===== src/rtl/multicycle_pkg.sv =====
// rtl/multicycle_pkg.sv - shared states, opcodes and select encodings for the multi-cycle MIPS controller
package multicycle_pkg;

  typedef enum logic [3:0] {
    FETCH, DECODE, MEM_ADDR, MEM_RD, MEM_WB, MEM_WR,
    R_EXEC, R_WB, I_EXEC, I_WB, BRANCH, JUMP
  } state_t;

  // ALU operation class handed to the decoder by the state machine
  typedef enum logic [2:0] {
    ALU_OP_NONE, ALU_OP_ADD, ALU_OP_SUB, ALU_OP_FUNCT, ALU_OP_IMM
  } alu_op_t;

  localparam logic [5:0] OP_RTYPE = 6'b000000;
  localparam logic [5:0] OP_LW    = 6'b100011;
  localparam logic [5:0] OP_SW    = 6'b101011;
  localparam logic [5:0] OP_BEQ   = 6'b000100;
  localparam logic [5:0] OP_ADDI  = 6'b001000;
  localparam logic [5:0] OP_ORI   = 6'b001101;
  localparam logic [5:0] OP_J     = 6'b000010;

  localparam logic [5:0] FN_ADD = 6'b100000;
  localparam logic [5:0] FN_SUB = 6'b100010;
  localparam logic [5:0] FN_AND = 6'b100100;
  localparam logic [5:0] FN_OR  = 6'b100101;
  localparam logic [5:0] FN_SLT = 6'b101010;

  localparam logic [2:0] ALU_AND = 3'b000;
  localparam logic [2:0] ALU_OR  = 3'b001;
  localparam logic [2:0] ALU_ADD = 3'b010;
  localparam logic [2:0] ALU_SUB = 3'b110;
  localparam logic [2:0] ALU_SLT = 3'b111;

  localparam logic [1:0] SRC_B_REG    = 2'd0;
  localparam logic [1:0] SRC_B_FOUR   = 2'd1;
  localparam logic [1:0] SRC_B_IMM    = 2'd2;
  localparam logic [1:0] SRC_B_IMM_SH = 2'd3;

  localparam logic [1:0] PC_SRC_ALU    = 2'd0;
  localparam logic [1:0] PC_SRC_ALUOUT = 2'd1;
  localparam logic [1:0] PC_SRC_JUMP   = 2'd2;

endpackage


===== src/rtl/multicycle_ctrl_alu_decoder.sv =====
// rtl/multicycle_ctrl_alu_decoder.sv - maps ALU op class, opcode and funct to alu_ctrl, extender mode and bad-funct flag
module alu_decoder
  import multicycle_pkg::*;
(
  input  alu_op_t    alu_op,
  input  logic [5:0] opcode,
  input  logic [5:0] funct,
  output logic [2:0] alu_ctrl,
  output logic       ext_op,
  output logic       illegal_funct
);

  always_comb begin
    alu_ctrl      = ALU_AND;
    ext_op        = 1'b0;
    illegal_funct = 1'b0;
    case (alu_op)
      ALU_OP_ADD: alu_ctrl = ALU_ADD;
      ALU_OP_SUB: alu_ctrl = ALU_SUB;
      ALU_OP_FUNCT: begin
        case (funct)
          FN_ADD:  alu_ctrl = ALU_ADD;
          FN_SUB:  alu_ctrl = ALU_SUB;
          FN_AND:  alu_ctrl = ALU_AND;
          FN_OR:   alu_ctrl = ALU_OR;
          FN_SLT:  alu_ctrl = ALU_SLT;
          default: illegal_funct = 1'b1;
        endcase
      end
      // ori zero-extends its immediate; addi sign-extends
      ALU_OP_IMM: begin
        if (opcode == OP_ORI) begin
          alu_ctrl = ALU_OR;
        end else begin
          alu_ctrl = ALU_ADD;
          ext_op   = 1'b1;
        end
      end
      default: alu_ctrl = ALU_AND;
    endcase
  end

endmodule


===== src/rtl/multicycle_ctrl.sv =====
// rtl/multicycle_ctrl.sv - multi-cycle MIPS control FSM with memory wait timeout
module multicycle_ctrl
  import multicycle_pkg::*;
#(
  parameter int MEM_TIMEOUT = 15,
  parameter int ALU_CTRL_W  = 3
) (
  input  logic                  clk,
  input  logic                  reset,
  input  logic [5:0]            opcode,
  input  logic [5:0]            funct,
  input  logic                  zero,
  input  logic                  mem_ready,
  output logic                  pc_write,
  output logic                  pc_write_cond,
  output logic                  i_or_d,
  output logic                  mem_read,
  output logic                  mem_write,
  output logic                  ir_write,
  output logic                  mem_to_reg,
  output logic                  reg_dst,
  output logic                  reg_write,
  output logic                  alu_src_a,
  output logic                  ext_op,
  output logic [1:0]            alu_src_b,
  output logic [1:0]            pc_source,
  output logic [ALU_CTRL_W-1:0] alu_ctrl,
  output logic                  illegal,
  output logic                  mem_err,
  output logic [3:0]            state_dbg
);

  state_t     state, state_next;
  logic [7:0] wait_cnt, wait_cnt_next;
  alu_op_t    alu_op;
  logic [2:0] dec_alu_ctrl;
  logic       dec_ext_op, dec_illegal_funct;
  logic       ext_fixed, illegal_raw, mem_state, timeout;
  logic       unused_zero;

  // zero only gates the PC write inside the datapath
  assign unused_zero = zero;

  alu_decoder u_alu_decoder (
    .alu_op        (alu_op),
    .opcode        (opcode),
    .funct         (funct),
    .alu_ctrl      (dec_alu_ctrl),
    .ext_op        (dec_ext_op),
    .illegal_funct (dec_illegal_funct)
  );

  assign mem_state = (state == FETCH) || (state == MEM_RD) || (state == MEM_WR);
  assign timeout   = mem_state && !mem_ready && (wait_cnt == 8'(MEM_TIMEOUT - 1));

  always_comb begin
    alu_op = ALU_OP_NONE;
    case (state)
      FETCH, DECODE, MEM_ADDR: alu_op = ALU_OP_ADD;
      R_EXEC:                  alu_op = ALU_OP_FUNCT;
      I_EXEC, I_WB:            alu_op = ALU_OP_IMM;
      BRANCH:                  alu_op = ALU_OP_SUB;
      default:                 alu_op = ALU_OP_NONE;
    endcase
  end

  always_comb begin
    state_next    = state;
    pc_write      = 1'b0;
    pc_write_cond = 1'b0;
    i_or_d        = 1'b0;
    mem_read      = 1'b0;
    mem_write     = 1'b0;
    ir_write      = 1'b0;
    mem_to_reg    = 1'b0;
    reg_dst       = 1'b0;
    reg_write     = 1'b0;
    alu_src_a     = 1'b0;
    alu_src_b     = SRC_B_REG;
    pc_source     = PC_SRC_ALU;
    ext_fixed     = 1'b0;
    illegal_raw   = 1'b0;
    case (state)
      FETCH: begin
        mem_read  = 1'b1;
        alu_src_b = SRC_B_FOUR;
        if (mem_ready) begin
          ir_write   = 1'b1;
          pc_write   = 1'b1;
          state_next = DECODE;
        end
      end
      DECODE: begin
        alu_src_b = SRC_B_IMM_SH;
        ext_fixed = 1'b1;
        case (opcode)
          OP_RTYPE:      state_next = R_EXEC;
          OP_LW, OP_SW:  state_next = MEM_ADDR;
          OP_BEQ:        state_next = BRANCH;
          OP_ADDI, OP_ORI: state_next = I_EXEC;
          OP_J:          state_next = JUMP;
          default: begin
            illegal_raw = 1'b1;
            state_next  = FETCH;
          end
        endcase
      end
      MEM_ADDR: begin
        alu_src_a  = 1'b1;
        alu_src_b  = SRC_B_IMM;
        ext_fixed  = 1'b1;
        state_next = (opcode == OP_LW) ? MEM_RD : MEM_WR;
      end
      MEM_RD: begin
        mem_read = 1'b1;
        i_or_d   = 1'b1;
        if (mem_ready) state_next = MEM_WB;
      end
      MEM_WB: begin
        reg_write  = 1'b1;
        mem_to_reg = 1'b1;
        state_next = FETCH;
      end
      MEM_WR: begin
        mem_write = 1'b1;
        i_or_d    = 1'b1;
        if (mem_ready) state_next = FETCH;
      end
      R_EXEC: begin
        alu_src_a = 1'b1;
        if (dec_illegal_funct) begin
          illegal_raw = 1'b1;
          state_next  = FETCH;
        end else begin
          state_next = R_WB;
        end
      end
      R_WB: begin
        reg_write  = 1'b1;
        reg_dst    = 1'b1;
        state_next = FETCH;
      end
      I_EXEC: begin
        alu_src_a  = 1'b1;
        alu_src_b  = SRC_B_IMM;
        state_next = I_WB;
      end
      I_WB: begin
        reg_write  = 1'b1;
        state_next = FETCH;
      end
      BRANCH: begin
        alu_src_a     = 1'b1;
        pc_write_cond = 1'b1;
        pc_source     = PC_SRC_ALUOUT;
        state_next    = FETCH;
      end
      JUMP: begin
        pc_write   = 1'b1;
        pc_source  = PC_SRC_JUMP;
        state_next = FETCH;
      end
      default: state_next = FETCH;
    endcase
    if (timeout) state_next = FETCH;
  end

  // counter clears on any state change and on a FETCH self-restart after timeout
  always_comb begin
    wait_cnt_next = wait_cnt;
    if (state_next != state || timeout) wait_cnt_next = 8'd0;
    else if (mem_state && !mem_ready) wait_cnt_next = wait_cnt + 8'd1;
  end

  always_ff @(posedge clk) begin
    if (reset) begin
      state    <= FETCH;
      wait_cnt <= 8'd0;
    end else begin
      state    <= state_next;
      wait_cnt <= wait_cnt_next;
    end
  end

  assign ext_op    = ext_fixed | dec_ext_op;
  assign alu_ctrl  = ALU_CTRL_W'(dec_alu_ctrl);
  assign illegal   = illegal_raw & ~reset;
  assign mem_err   = timeout & ~reset;
  assign state_dbg = state;

endmodule

===== config.mk =====
export PLATFORM = ihp-sg13g2
export DESIGN_NAME = multicycle_ctrl
export DESIGN_NICKNAME = d
export VERILOG_FILES = /design/src/rtl/multicycle_pkg.sv /design/src/rtl/multicycle_ctrl_alu_decoder.sv /design/src/rtl/multicycle_ctrl.sv
export SDC_FILE = /design/constraint.sdc
export NUM_CORES = 1
export LEC_CHECK = 0
export BUFFER_PORTS_ARGS = -buffer_cell sg13g2_buf_4
export CAP_MARGIN = 10
export CORE_UTILIZATION = 40
export DETAILED_ROUTE_END_ITERATION = 7
export SLEW_MARGIN = 5
export SYNTH_ARGS = -nofsm -noshare
export SYNTH_HDL_FRONTEND = slang
export SYNTH_SLANG_ARGS = --single-unit

===== constraint.sdc =====
create_clock -name clk -period 1.45 [get_ports clk]
set_input_delay 0.0725 -clock clk [delete_from_list [all_inputs] [get_ports clk]]
set_output_delay 0.0725 -clock clk [all_outputs]
set_load 0.005 [all_outputs]

======== Word-level counts from Yosys, hierarchy flattened ========
Cells that the tools add are included.
word-level totals
  logic and storage cells ................. 89
  bits in writable memories ............... 0
  input bits .............................. 16
  bits in registers ....................... 12
  memory bits (read-only) ................. 0
  latch bits .............................. 0
  memories ................................ 0
cells by class
  mux-type cells .......................... 33
  shifts and indexed selects .............. 0
  equal/unequal tests ..................... 28
  reduce and logical (&&, ||, !) cells .... 21
  bitwise gates (word level) .............. 4
  multiply operators ...................... 0
  divide/modulo/power cells ............... 0
  magnitude comparators ................... 0
  add/subtract/negate cells ............... 1
operators by type and width
  kind                 count
  $eq 6x6->1 const B   7
  $pmux 3 s4           3
  $pmux 4 s7           1
  $pmux 4 s5           1
  $mux 1               17
  $eq 4x3->1 const B   4
  $eq 4x4->1 const B   4
  $mux 4               4
  $reduce_or 2->1      8
  $eq 6x4->1 const B   2
  $add 8x1->8 const B  1
  $eq 4x2->1 const B   2
  $eq 8x4->1 const B   1
  $reduce_or 7->1      1
  $eq 3x2->1 const B   2
  $eq 6x2->1 const B   1
  $eq 6x3->1 const B   1
  $logic_not 6->1      1
  $mux 3               2
  $pmux 2 s3           1
  $reduce_or 3->1      2
  $reduce_or 5->1      1
  $eq 4x1->1 const B   1
  $logic_not 4->1      1
  13 further kinds     18

======== Longest topological paths before layout ========
Gate-level depths: netlist (run 1).
  word-level depth ........................ 11
  depth in mapped cells ................... 8
  depth with buffers taken out ............ 6

======== By module ========
From an unflattened synthesis (run 1), not the netlist that was laid out.
second synthesis, totals
  cells, all modules ...................... 192
  area, all modules ....................... 2,369.5 µm²
by module, submodules not included
  module           area each (µm²)  cells an instance  seq. area each (µm²)  instances
  multicycle_ctrl  2,099.1          164                587.9                 1
  alu_decoder      270.3            28                 0.0                   1

======== Least setup slack after synthesis (run 1) ========
No wires, ideal clock.
  path kind ............................... flip-flop to flip-flop
  start ................................... register state[0], in the netlist state_dbg[0]
  end ..................................... register wait_cnt[7]
  setup time .............................. 0.142 ns
  data required time ...................... 1.308 ns
  data arrival time ....................... 1.165 ns
  period minus slack after synthesis ...... 1.307 ns
  buffers on the path ..................... 1
  cell stages (with the launch flop) ...... 8
  slack ................................... 0.143 ns
  path through ............................ dfrbpq_1 > buf_4 > nand2b_1 > mux2_2 > nor4_2 > nand4_1 > xor2_1 > nor4_1
on the way
  word-level cells in the longest chain between the ends .. 11
  elaborated cells on any way between the ends .. 27
  classes of those cells .................. eq/ne (10); mux (8); reduce/logical (9)
RTL lines
  item                                                       RTL line                                      source
  from (decl)                                                multicycle_ctrl.sv:33                         state_t state, state_next;
  from (signal assigned)                                     multicycle_ctrl.sv:180                        state <= state_next;
  $eq 4x1->1 (tied with other cells)                         multicycle_ctrl.sv:58, multicycle_ctrl.sv:83
  $reduce_or 3->1 / $reduce_or 2->1 (equally long branches)  multicycle_ctrl.sv:58                         case (state)
  $pmux 3 s4                                                 multicycle_ctrl.sv:58
  $eq 3x2->1                                                 multicycle_ctrl_alu_decoder.sv:17             case (alu_op)
  $mux 1                                                     multicycle_ctrl_alu_decoder.sv:17
  $mux 3                                                     multicycle_ctrl.sv:131                        if (dec_illegal_funct) begin
  $pmux 4 s7                                                 multicycle_ctrl.sv:83                         case (state)
  $mux 4                                                     multicycle_ctrl.sv:165                        if (timeout) state_next = FETCH;
  $ne 4x4->1                                                 multicycle_ctrl.sv:171                        if (state_next != state || timeout) wait_cnt_next = 8'd0;
  $logic_or 1x1->1                                           multicycle_ctrl.sv:171
  $reduce_or 2->1 (no source line)                           -
  to (signal assigned)                                       multicycle_ctrl.sv:181                        wait_cnt <= wait_cnt_next;
  to (decl)                                                  multicycle_ctrl.sv:34                         logic [7:0] wait_cnt, wait_cnt_next;
Parallel ways exist; a longest one is shown, timed or not.
A chain may end at the register's enable or synchronous reset.

======== Worst setup path after layout (run 1) ========
  start ................................... register state[2], in the netlist state_dbg[2]
  end ..................................... register wait_cnt[4]
Same word-level chain as after synthesis.

==> results.cfg, run 1 <==
[min_path]
hold_path_class = in -> reg
hold_depth = 2
whs_endpoint = state_dbg[3]
min_from = reset

[sta]
finClkSkew_ps = 7.02
setup-violations-final = 0
worstMarginPinSlew_ps = 234
drv_slew = 0
min_period_ps = 1320
max_freq_mhz = 759
final.period_utilization_pct = 90.9
fin_setup_tns_ps = 0
fanout_violations = 0
finalHoldViolations = 0
slew_headroom_pct = 90.7
rsz0062_at_grt = no
hold_slack_ps = 43.1

[global_routing]
antenna_found_initial = 0
use_metal4_pct = 0.156
track_usage_pct = 6.37
grt_max_degree = 9
grt_pass1_wl_um = 9090
gr-usage-metal3_pct = 9.96
metal2_usage_pct = 16.1
grt_pass1_vias = 1498
grt_overflow = 0
busiest_layer = Metal2

[synthesis]
ys_seq_area_share_pct = 25.3
synth-simple-area-share_pct = 46.1
netlist_instances = 185
ys_warn_count = 1
synth_area_um2 = 2320
synth_ff_type = dfrbpq_1
synth_compound_area_share_pct = 11.5
synth.mux.area_fraction_pct = 1.64
yosys.area_share.xor_xnor_pct = 7.49
synth_top_cell_by_area = dfrbpq_1
yosysUniqueCellTypes = 33
synth_comb_area_leader = simple AND/OR/NAND/NOR gates
synth.avg_cell_area_um2 = 12.6
synth_top_area_share_pct = 25.3
yosys_register_bits = 12
synth_area_leaders = dfrbpq_1 (25%), nor2_1 (6.2%), nand2b_1 (5.5%), nand2_1 (5.3%), nor3_1 (4.7%)

[die]
die_area_um2 = 12400
rows = 19
die_w_um = 111
die_y_um = 111
core_um2 = 5450
start_util_pct = 42.7
ios = 40
tap_cells = 0

[cts]
htree_num_levels = 1
clk_latency_ps = 180
cts_tree = built
hold_buffers = 0
ctsRootBufferMaster = buf_4
cts_made_buffers = 3
cts_buffer_depth = 2
clkSlewWorstSetupHoldPaths_ps = 50
cts_sinks = 12

[power_and_ir_drop]
power_frac_seq_pct = 60.4
switchingPower_mw = 0.156
comb_power_share_pct = 19.6
power_mw = 0.760
leakage_nw = 164
clkPwrFrac_pct = 20.0
switching_share_pct = 20.5
power-per-cell-area_nw_per_um2 = 245
peakVddDrop_mv = 1.11
p_int_mw = 0.604

[critical_path]
path_buf_inv = 2
critPathMaxStageDelay_ps = 240
r2r-end = wait_cnt[4]
crit_family = simple AND/OR/NAND/NOR gates
crit_type = reg -> reg
critPathMaxFanout = 7
path_cells = buf_1 > nor3_1 > nand3_1 > nand3_1 > a221oi_1 > xnor2_1 > buf_1 > nor4_2
crit_start = state_dbg[2]
critPathArrivalTime_ps = 1340
rr_worst_depth = 8
worst_setup_path_end_kind = flop
cpMaxStageDelayCell = dfrbpq_2
worstReg2RegStart = state_dbg[2]
r2r_slack_ps = 130
critPathRequiredTime_ps = 1470
startpoint_type = flop

[layout]
final_area_um2 = 3100
diodes = 0
layout.cells.most_common = buf_4
fin_cells = 254
nets = 272
drive_gt1_share_pct = 21.3
final_cell_mix = buf_4 (43), buf_1 (26), nor2_1 (19)
area_growth_pct = 33.5

[outcome]
status = complete, no violations

[job]
drv_cap = 0

[route]
wl_metal3_um = 2470
ant_nets = 0
via_per_inst = 5.91
wl_per_cell_um = 22.3
totalWireLength_um = 5660
wl_metal2_um = 3040
firstDrtPassIters = 4
drtIter0Drc = 105
route.detailed.drc = 0
dr_wl_metal4_um = 156
vias = 1501

[place]
port-buffer-count = 38
placed_cell_area_um2 = 2990
place_congestion = 0.496
post-dp-hpwl_um = 4690
dp_cells = 248
synth_stat cells, types with 2 or more instances:
master    number
a21oi_1        9
buf_8          3
or4_1          2
nand2_1       17
inv_1          3
nand4_1        3
nand3b_1       3
nand2b_1      14
o21ai_1       10
buf_1          5
xor2_1         6
xnor2_1        6
and2_1         4
dfrbpq_1      12
nor2_1        20
nand3_1        7
and4_1         4
nor4_1         9
a22oi_1        5
nor2b_1        8
buf_4          3
nor3_1        12
a221oi_1       2
or2_1          9
cell type report:
class                           count  area, µm²
Sequential cell                    12        591
Clock buffer                        3       43.5
Multi-Input combinational cell    157       1590
Fill cell                         313       2340
Timing Repair Buffer               67        778
Tie cell                           12       87.1
Inverter                            3       16.3
metal layers:
layer / up-vias / share of wire (%)
Metal1: 784 / -
Metal2: 675 / 54
Metal3: 42 / 44
Metal4: 0 / 2.8
Metal5: - / 0
metrics by stage:
stage	worst slack, ps	utilization (%)
after floorplan	143	-
after global placement	106	55.0
after detailed placement	-29.0	55.0
after CTS	3.37	55.9
after global routing	6.32	57.0
final	132	57.0
flip-flops by register name, summed over array words and instances, names as in the netlist:
register / count
wait_cnt: 8
state_dbg: 4
power by group through the flow:
stage          Sequential, mW  Combinational [mW]  Clock (mW)
2_1_floorplan           0.464              0.0805           0
3_3_place_gp            0.465               0.139           0
3_5_place_dp            0.465               0.143           0
4_1_cts                 0.459               0.143       0.155
5_1_grt                 0.459               0.164       0.166
6_report                0.459               0.149       0.152
repair_timing:
action,4_1_cts,5_1_grt
hold endpoints to repair,0,0
gates resized for setup,0,9
setup endpoints to repair,1,9
pin swaps,1,3
setup buffers,1,2
worst max path at each step:
| stage | end | slack (ps) | cells past startpoint |
|---|---|---|---|
| after floorplan | wait_cnt[7] | 140 | 7 |
| after global placement | wait_cnt[5] | 110 | 7 |
| after detailed placement | wait_cnt[4] | -30 | 7 |
| after CTS | wait_cnt[4] | 3 | 6 |
| after global routing | wait_cnt[5] | 6 | 8 |
| final | wait_cnt[4] | 130 | 8 |
logic make-up after synthesis:
family                    Yosys count
AOI/OAI and AO/OA                  27
xor gates and xnor gates           12
buffers and inverters              15
DFF                                12
muxes                               2
other                               1
and+or+nand+nor                   116
(Power assumes the default switching activity.)
==> run 2, diff against run 1 <==
Settings changed: ABC_AREA from default to 1.
==> run 2 against run 1 <==
Effect of this change: synthesized area shrank 8.0%; final area decreased by 7.3%; highest routed layer unchanged; wire length fell by 20%; die area is 5.5% lower; count of clock-buffer cells in the layout unchanged; maximum frequency up 2.8%; final cell count increased by 1.2%; core utilization increased by 1.4 points; clock power down 5%; sequential share of layout area up 1.5 points; via count is 12% lower.
==> results.cfg, run 2 <==
[outcome]
status = complete, no violations

[critical_path]
critPathRequiredTime_ps = 1490
cpMaxStageDelayCell = dfrbpq_1
startpoint_type = flop
critPathMaxFanout = 8
rr_worst_depth = 10
crit_family = simple AND/OR/NAND/NOR gates
path_cells = nor2_2 > nand2_2 > nand3_1 > nand2_2 > inv_4 > nand2_2 > nand3_1 > nand3_1 > buf_2 > nor3_1
worst_setup_path_end_kind = flop
r2r_slack_ps = 170
critPathMaxStageDelay_ps = 230
crit_type = reg -> reg
path_buf_inv = 2
critPathArrivalTime_ps = 1320
worstReg2RegStart = state_dbg[3]
r2r-end = wait_cnt[4]
crit_start = state_dbg[3]

[cts]
cts_sinks = 12
clk_latency_ps = 170
ctsRootBufferMaster = buf_4
clkSlewWorstSetupHoldPaths_ps = 40
cts_buffer_depth = 2
htree_num_levels = 1
cts_tree = built
cts_made_buffers = 3

[power_and_ir_drop]
leakage_nw = 142
power_mw = 0.742
power-per-cell-area_nw_per_um2 = 258
peakVddDrop_mv = 4.21

[sta]
finClkSkew_ps = 0.879
slew_headroom_pct = 92.2
fanout_violations = 0
fin_setup_tns_ps = 0
drv_slew = 0
rsz0062_at_grt = no
finalHoldViolations = 0
final.period_utilization_pct = 88.4
finalWorstSetupSlack_ps = 168
min_period_ps = 1280
setup-violations-final = 0
max_freq_mhz = 780
worstMarginPinSlew_ps = 196

[global_routing]
grt_overflow = 0
grt_pass1_wl_um = 7580
antenna_found_initial = 0
grt_pass1_vias = 1361
gr-usage-metal3_pct = 10.4
busiest_layer = Metal2
metal2_usage_pct = 11.3
grt_max_degree = 9
use_metal4_pct = 0
track_usage_pct = 5.41

[die]
die_area_um2 = 11700
core_um2 = 4930
start_util_pct = 43.3
die_w_um = 108
rows = 18
die_y_um = 108
tap_cells = 0
ios = 40

[synthesis]
yosysUniqueCellTypes = 22
yosys-top-cells-count = nor2_1 (36), nand2_1 (33), inv_1 (31), nand3_1 (20), nor3_1 (14)
synth.avg_cell_area_um2 = 10.7
synth.most_common_cell = nor2_1
synth_top_cell_by_area = dfrbpq_1
synth_ff_type = dfrbpq_1
synth_area_leaders = dfrbpq_1 (28%), nor2_1 (12%), nand2_1 (11%), nand3_1 (8.5%), inv_1 (7.9%)
synth_area_um2 = 2140
synth_top_area_share_pct = 27.5
ys_warn_count = 1
netlist_instances = 199
ys_seq_area_share_pct = 27.5
yosys_register_bits = 12

[route]
wl_metal2_um = 2110
drtIter0Drc = 49
firstDrtPassIters = 4
via_per_inst = 5.15
dr_wl_metal4_um = 8
vias = 1324
ant_nets = 0
wl_per_cell_um = 17.7
wl_metal3_um = 2420
route.detailed.drc = 0
totalWireLength_um = 4540

[min_path]
min_from = reset
hold_path_class = in -> reg
hold_depth = 2
whs_endpoint = state_dbg[3]

[place]
place_congestion = 0.506
placed_cell_area_um2 = 2790
pre_cts_ws_ps = 61.1
port-buffer-count = 38
post-dp-hpwl_um = 3940

[layout]
final_util_pct = 58.4
layout.cells.most_common = buf_4
largest_register_ffs = 8
final_cell_mix = buf_4 (41), nor2_1 (36), nand2_1 (33)
diodes = 0
top_register = wait_cnt
area_growth_pct = 34.6
nets = 275
final_area_um2 = 2880
drive_gt1_share_pct = 26.8

[job]
drv_cap = 0
run 2: cell types whose count changed in the layout (fill, tap and decap cells not counted), sizes merged, moves of 9 or more:
cell    change
buf        -21
nand3      +13
nor4       -10
nand2      +25
nand2b      -9
nor2       +26
or2         -9
inv        +30
run 2: how the worst max path moves through the flow:
stage	endpoint	slack, ps	depth (start not counted)
detailed placement	wait_cnt[5]	60	10
global route	wait_cnt[4]	10	10
CTS	wait_cnt[5]	30	10
finish	wait_cnt[4]	170	10
floorplan	wait_cnt[0]	300	11
global placement	wait_cnt[5]	100	8
run 2: logic make-up (layout without fill, tap and decap cells):
logic type / after synthesis / after routing / synth area share [%]
AOI/OAI and AO/OA: 10 / 10 / 4.33
other: 1 / 12 / 0.340
and+or+nand+nor: 135 / 135 / 53.8
DFF: 12 / 12 / 27.5
xor gates and xnor gates: 6 / 6 / 4.07
buffers and inverters: 35 / 82 / 9.93
run 2: final cells by class:
| cell class | instances | area, µm² |
|---|---|---|
| fillers | 299 | 2050 |
| multi-input cells | 151 | 1340 |
| repair buffers | 46 | 628 |
| flip-flops and latches | 12 | 591 |
| inverters | 33 | 191 |
| tie cells | 12 | 87.1 |
| clock buffers | 3 | 43.5 |
run 2: worst reg2reg max path, stage delays in order (launching register included):
cell	delay (ps)
dfrbpq_1	230
nor2_2	190
nand2_2	100
nand3_1	90
nand2_2	80
inv_4	50
nand2_2	70
nand3_1	60
nand3_1	80
buf_2	120
nor3_1	90
run 2: timing repair:
| item | in CTS | in global routing |
|---|---|---|
| endpoints found under the setup margin | 0 | 8 |
| resized for setup | 0 | 3 |
| setup buffers | 0 | 3 |
| hold buffers | 0 | 0 |
run 2: routing by layer:
metal | vias to the layer above | part of all wire (%)
Metal4 | 0 | 0.18
Metal3 | 4 | 53
Metal2 | 583 | 47
Metal1 | 737 | -
Metal5 | - | 0
run 2: power by group:
part | switching (mW) | total [mW] | internal, mW
clock network | 0.0680 | 0.144 | 0.0761
registers | 0.00448 | 0.459 | 0.455
logic | 0.0702 | 0.139 | 0.0683
total | 0.143 | 0.742 | 0.599
run 2: stage by stage:
stage | cells | hold slack [ps]
after floorplan | 210 | 125
after global placement | 251 | 229
after detailed placement | 251 | 232
after CTS | 254 | 48.8
after global routing | 257 | 55.1
final | 257 | 47.9
==> run 3, diff against run 2 <==
Settings changed: PLACE_DENSITY from default to 0.64, SKIP_LAST_GASP from default to 1.
==> run 3 against run 2 <==
Effect of this change: flip-flop and latch count stayed put; final area is 1.5% higher; clock power hardly changed; via count is 2.1% higher; highest routed layer unchanged; sequential share of layout area is 0.23 points lower; register-to-register slack worse by 40 ps; core utilization is 0.85 points higher; critical path type unchanged; largest power group unchanged.
==> results.cfg, run 3 (synthesized netlist as in run 2, its figures left out) <==
[outcome]
status = complete, no violations

[route]
via_per_inst = 5.16
wl_per_cell_um = 17.9
drtIter0Drc = 51
firstDrtPassIters = 4
route.detailed.drc = 0
totalWireLength_um = 4700
ant_nets = 0
vias = 1352

[sta]
finClkSkew_ps = 0.231
fanout_violations = 0
fin_setup_tns_ps = 0
slew_headroom_pct = 91.4
worstMarginPinSlew_ps = 215
final.period_utilization_pct = 91.5
min_period_ps = 1330
max_freq_mhz = 754
drv_slew = 0
finalHoldViolations = 0
setup-violations-final = 0

[layout]
final_util_pct = 59.2
area_growth_pct = 36.6
diodes = 0
final_cell_mix = buf_4 (42), nor2_1 (35), nand2_1 (33)
top_register = wait_cnt
layout.cells.most_common = buf_4
largest_register_ffs = 8
nets = 280
drive_gt1_share_pct = 27.1
fill_cells = 314

[critical_path]
cpMaxStageDelayCell = dfrbpq_2
worstReg2RegStart = state_dbg[3]
rr_worst_depth = 8
worst_setup_path_end_kind = flop
path_cells = nor2_2 > nand2_2 > nand3_1 > nand3_1 > nor2b_2 > xnor2_1 > buf_8 > nor3_1
crit_family = simple AND/OR/NAND/NOR gates
critPathRequiredTime_ps = 1480
startpoint_type = flop
r2r-end = wait_cnt[3]
critical-path-top-cell-by-count = nand3_1
path_buf_inv = 1
crit_type = reg -> reg
critPathArrivalTime_ps = 1360
critPathMaxFanout = 8
r2r_slack_ps = 120
critPathMaxStageDelay_ps = 220

[min_path]
hold_path_class = in -> reg
hold_depth = 2
min_from = reset
whs_endpoint = state_dbg[3]

[die]
die_w_um = 108
die_area_um2 = 11700
start_util_pct = 43.3
die_y_um = 108
tap_cells = 0
ios = 40
core_um2 = 4930
rows = 18

[cts]
cts_buffer_depth = 2
ctsRootBufferMaster = buf_4
cts_tree = built
cts_made_buffers = 3
clkSlewWorstSetupHoldPaths_ps = 40
clk_latency_ps = 170
cts_sinks = 12
htree_num_levels = 1

[power_and_ir_drop]
leakage_nw = 138
comb_power_share_pct = 18.7
p_int_mw = 0.601
power_frac_seq_pct = 61.7
clkPwrFrac_pct = 19.5
power-per-cell-area_nw_per_um2 = 255
peakVddDrop_mv = 3.99
switchingPower_mw = 0.144
power_mw = 0.746
switching_share_pct = 19.4

[global_routing]
grt_max_degree = 9
use_metal4_pct = 0
antenna_found_initial = 0
metal2_usage_pct = 12.7
track_usage_pct = 5.67
busiest_layer = Metal2
grt_pass1_vias = 1392
grt_overflow = 0
gr-usage-metal3_pct = 10.2
grt_pass1_wl_um = 7840

[place]
place_congestion = 0.521
post-dp-hpwl_um = 4040
port-buffer-count = 38

[job]
drv_cap = 0
## run 3: cell types whose count changed in the layout (fill, tap and decap cells not counted), sizes merged
cell / previous run / this run
buf: 49 / 54
## run 3: metrics by stage
stage	hold slack, ps	setup WS, ps	instance area (µm²)	instances
6_report	47.3	124	2920	262
4_1_cts	45.2	7.67	2830	254
5_1_grt	50.7	-5.64	2920	262
2_1_floorplan	125	304	2220	210
3_3_place_gp	228	98.4	2790	251
3_5_place_dp	230	38.9	2790	251
## run 3: power by group through the flow
stage / clock, mW / sequential, mW / combinational [mW]
2_1_floorplan: 0 / 0.464 / 0.0662
3_3_place_gp: 0 / 0.465 / 0.125
3_5_place_dp: 0 / 0.465 / 0.127
4_1_cts: 0.152 / 0.459 / 0.128
5_1_grt: 0.165 / 0.460 / 0.154
6_report: 0.146 / 0.460 / 0.140
## run 3: worst reg2reg max path: cells and delay by family (launching register included)
kind / cells / stage delay (ps)
flops: 1 / 220
xor+xnor: 1 / 120
buf+inv: 1 / 110
simple gates: 6 / 750
## run 3: timing repair
action | 4_1_cts | 5_1_grt
setup endpoints to repair | 0 | 8
resized for setup | 0 | 6
setup buffers | 0 | 8
endpoints found under the hold margin | 0 | 0
hold buffers | 0 | 0
## run 3: worst max path at each step
stage / startpoint / end / cells after the start
2_1_floorplan: state_dbg[1] / wait_cnt[0] / 11
3_3_place_gp: state_dbg[2] / wait_cnt[3] / 10
3_5_place_dp: state_dbg[1] / wait_cnt[3] / 8
4_1_cts: state_dbg[1] / wait_cnt[3] / 8
5_1_grt: state_dbg[3] / wait_cnt[3] / 11
6_report: state_dbg[3] / wait_cnt[3] / 8
## run 3: layer usage
metal / routed length (µm) / up-vias / part of all wire (%)
Metal1: - / 744 / -
Metal2: 2290 / 600 / 49
Metal3: 2390 / 8 / 51
Metal4: 19 / 0 / 0.40
Metal5: 0 / - / 0
## run 3: final cells by class
cell class | instances | area (µm²) | share of cell area [%]
Clock buffer | 3 | 43.5 | 1.49
Tie cell | 12 | 87.1 | 2.98
Sequential cell | 12 | 593 | 20.3
Timing Repair Buffer | 51 | 670 | 22.9
Inverter | 33 | 192 | 6.59
Multi-Input combinational cell | 151 | 1330 | 45.7
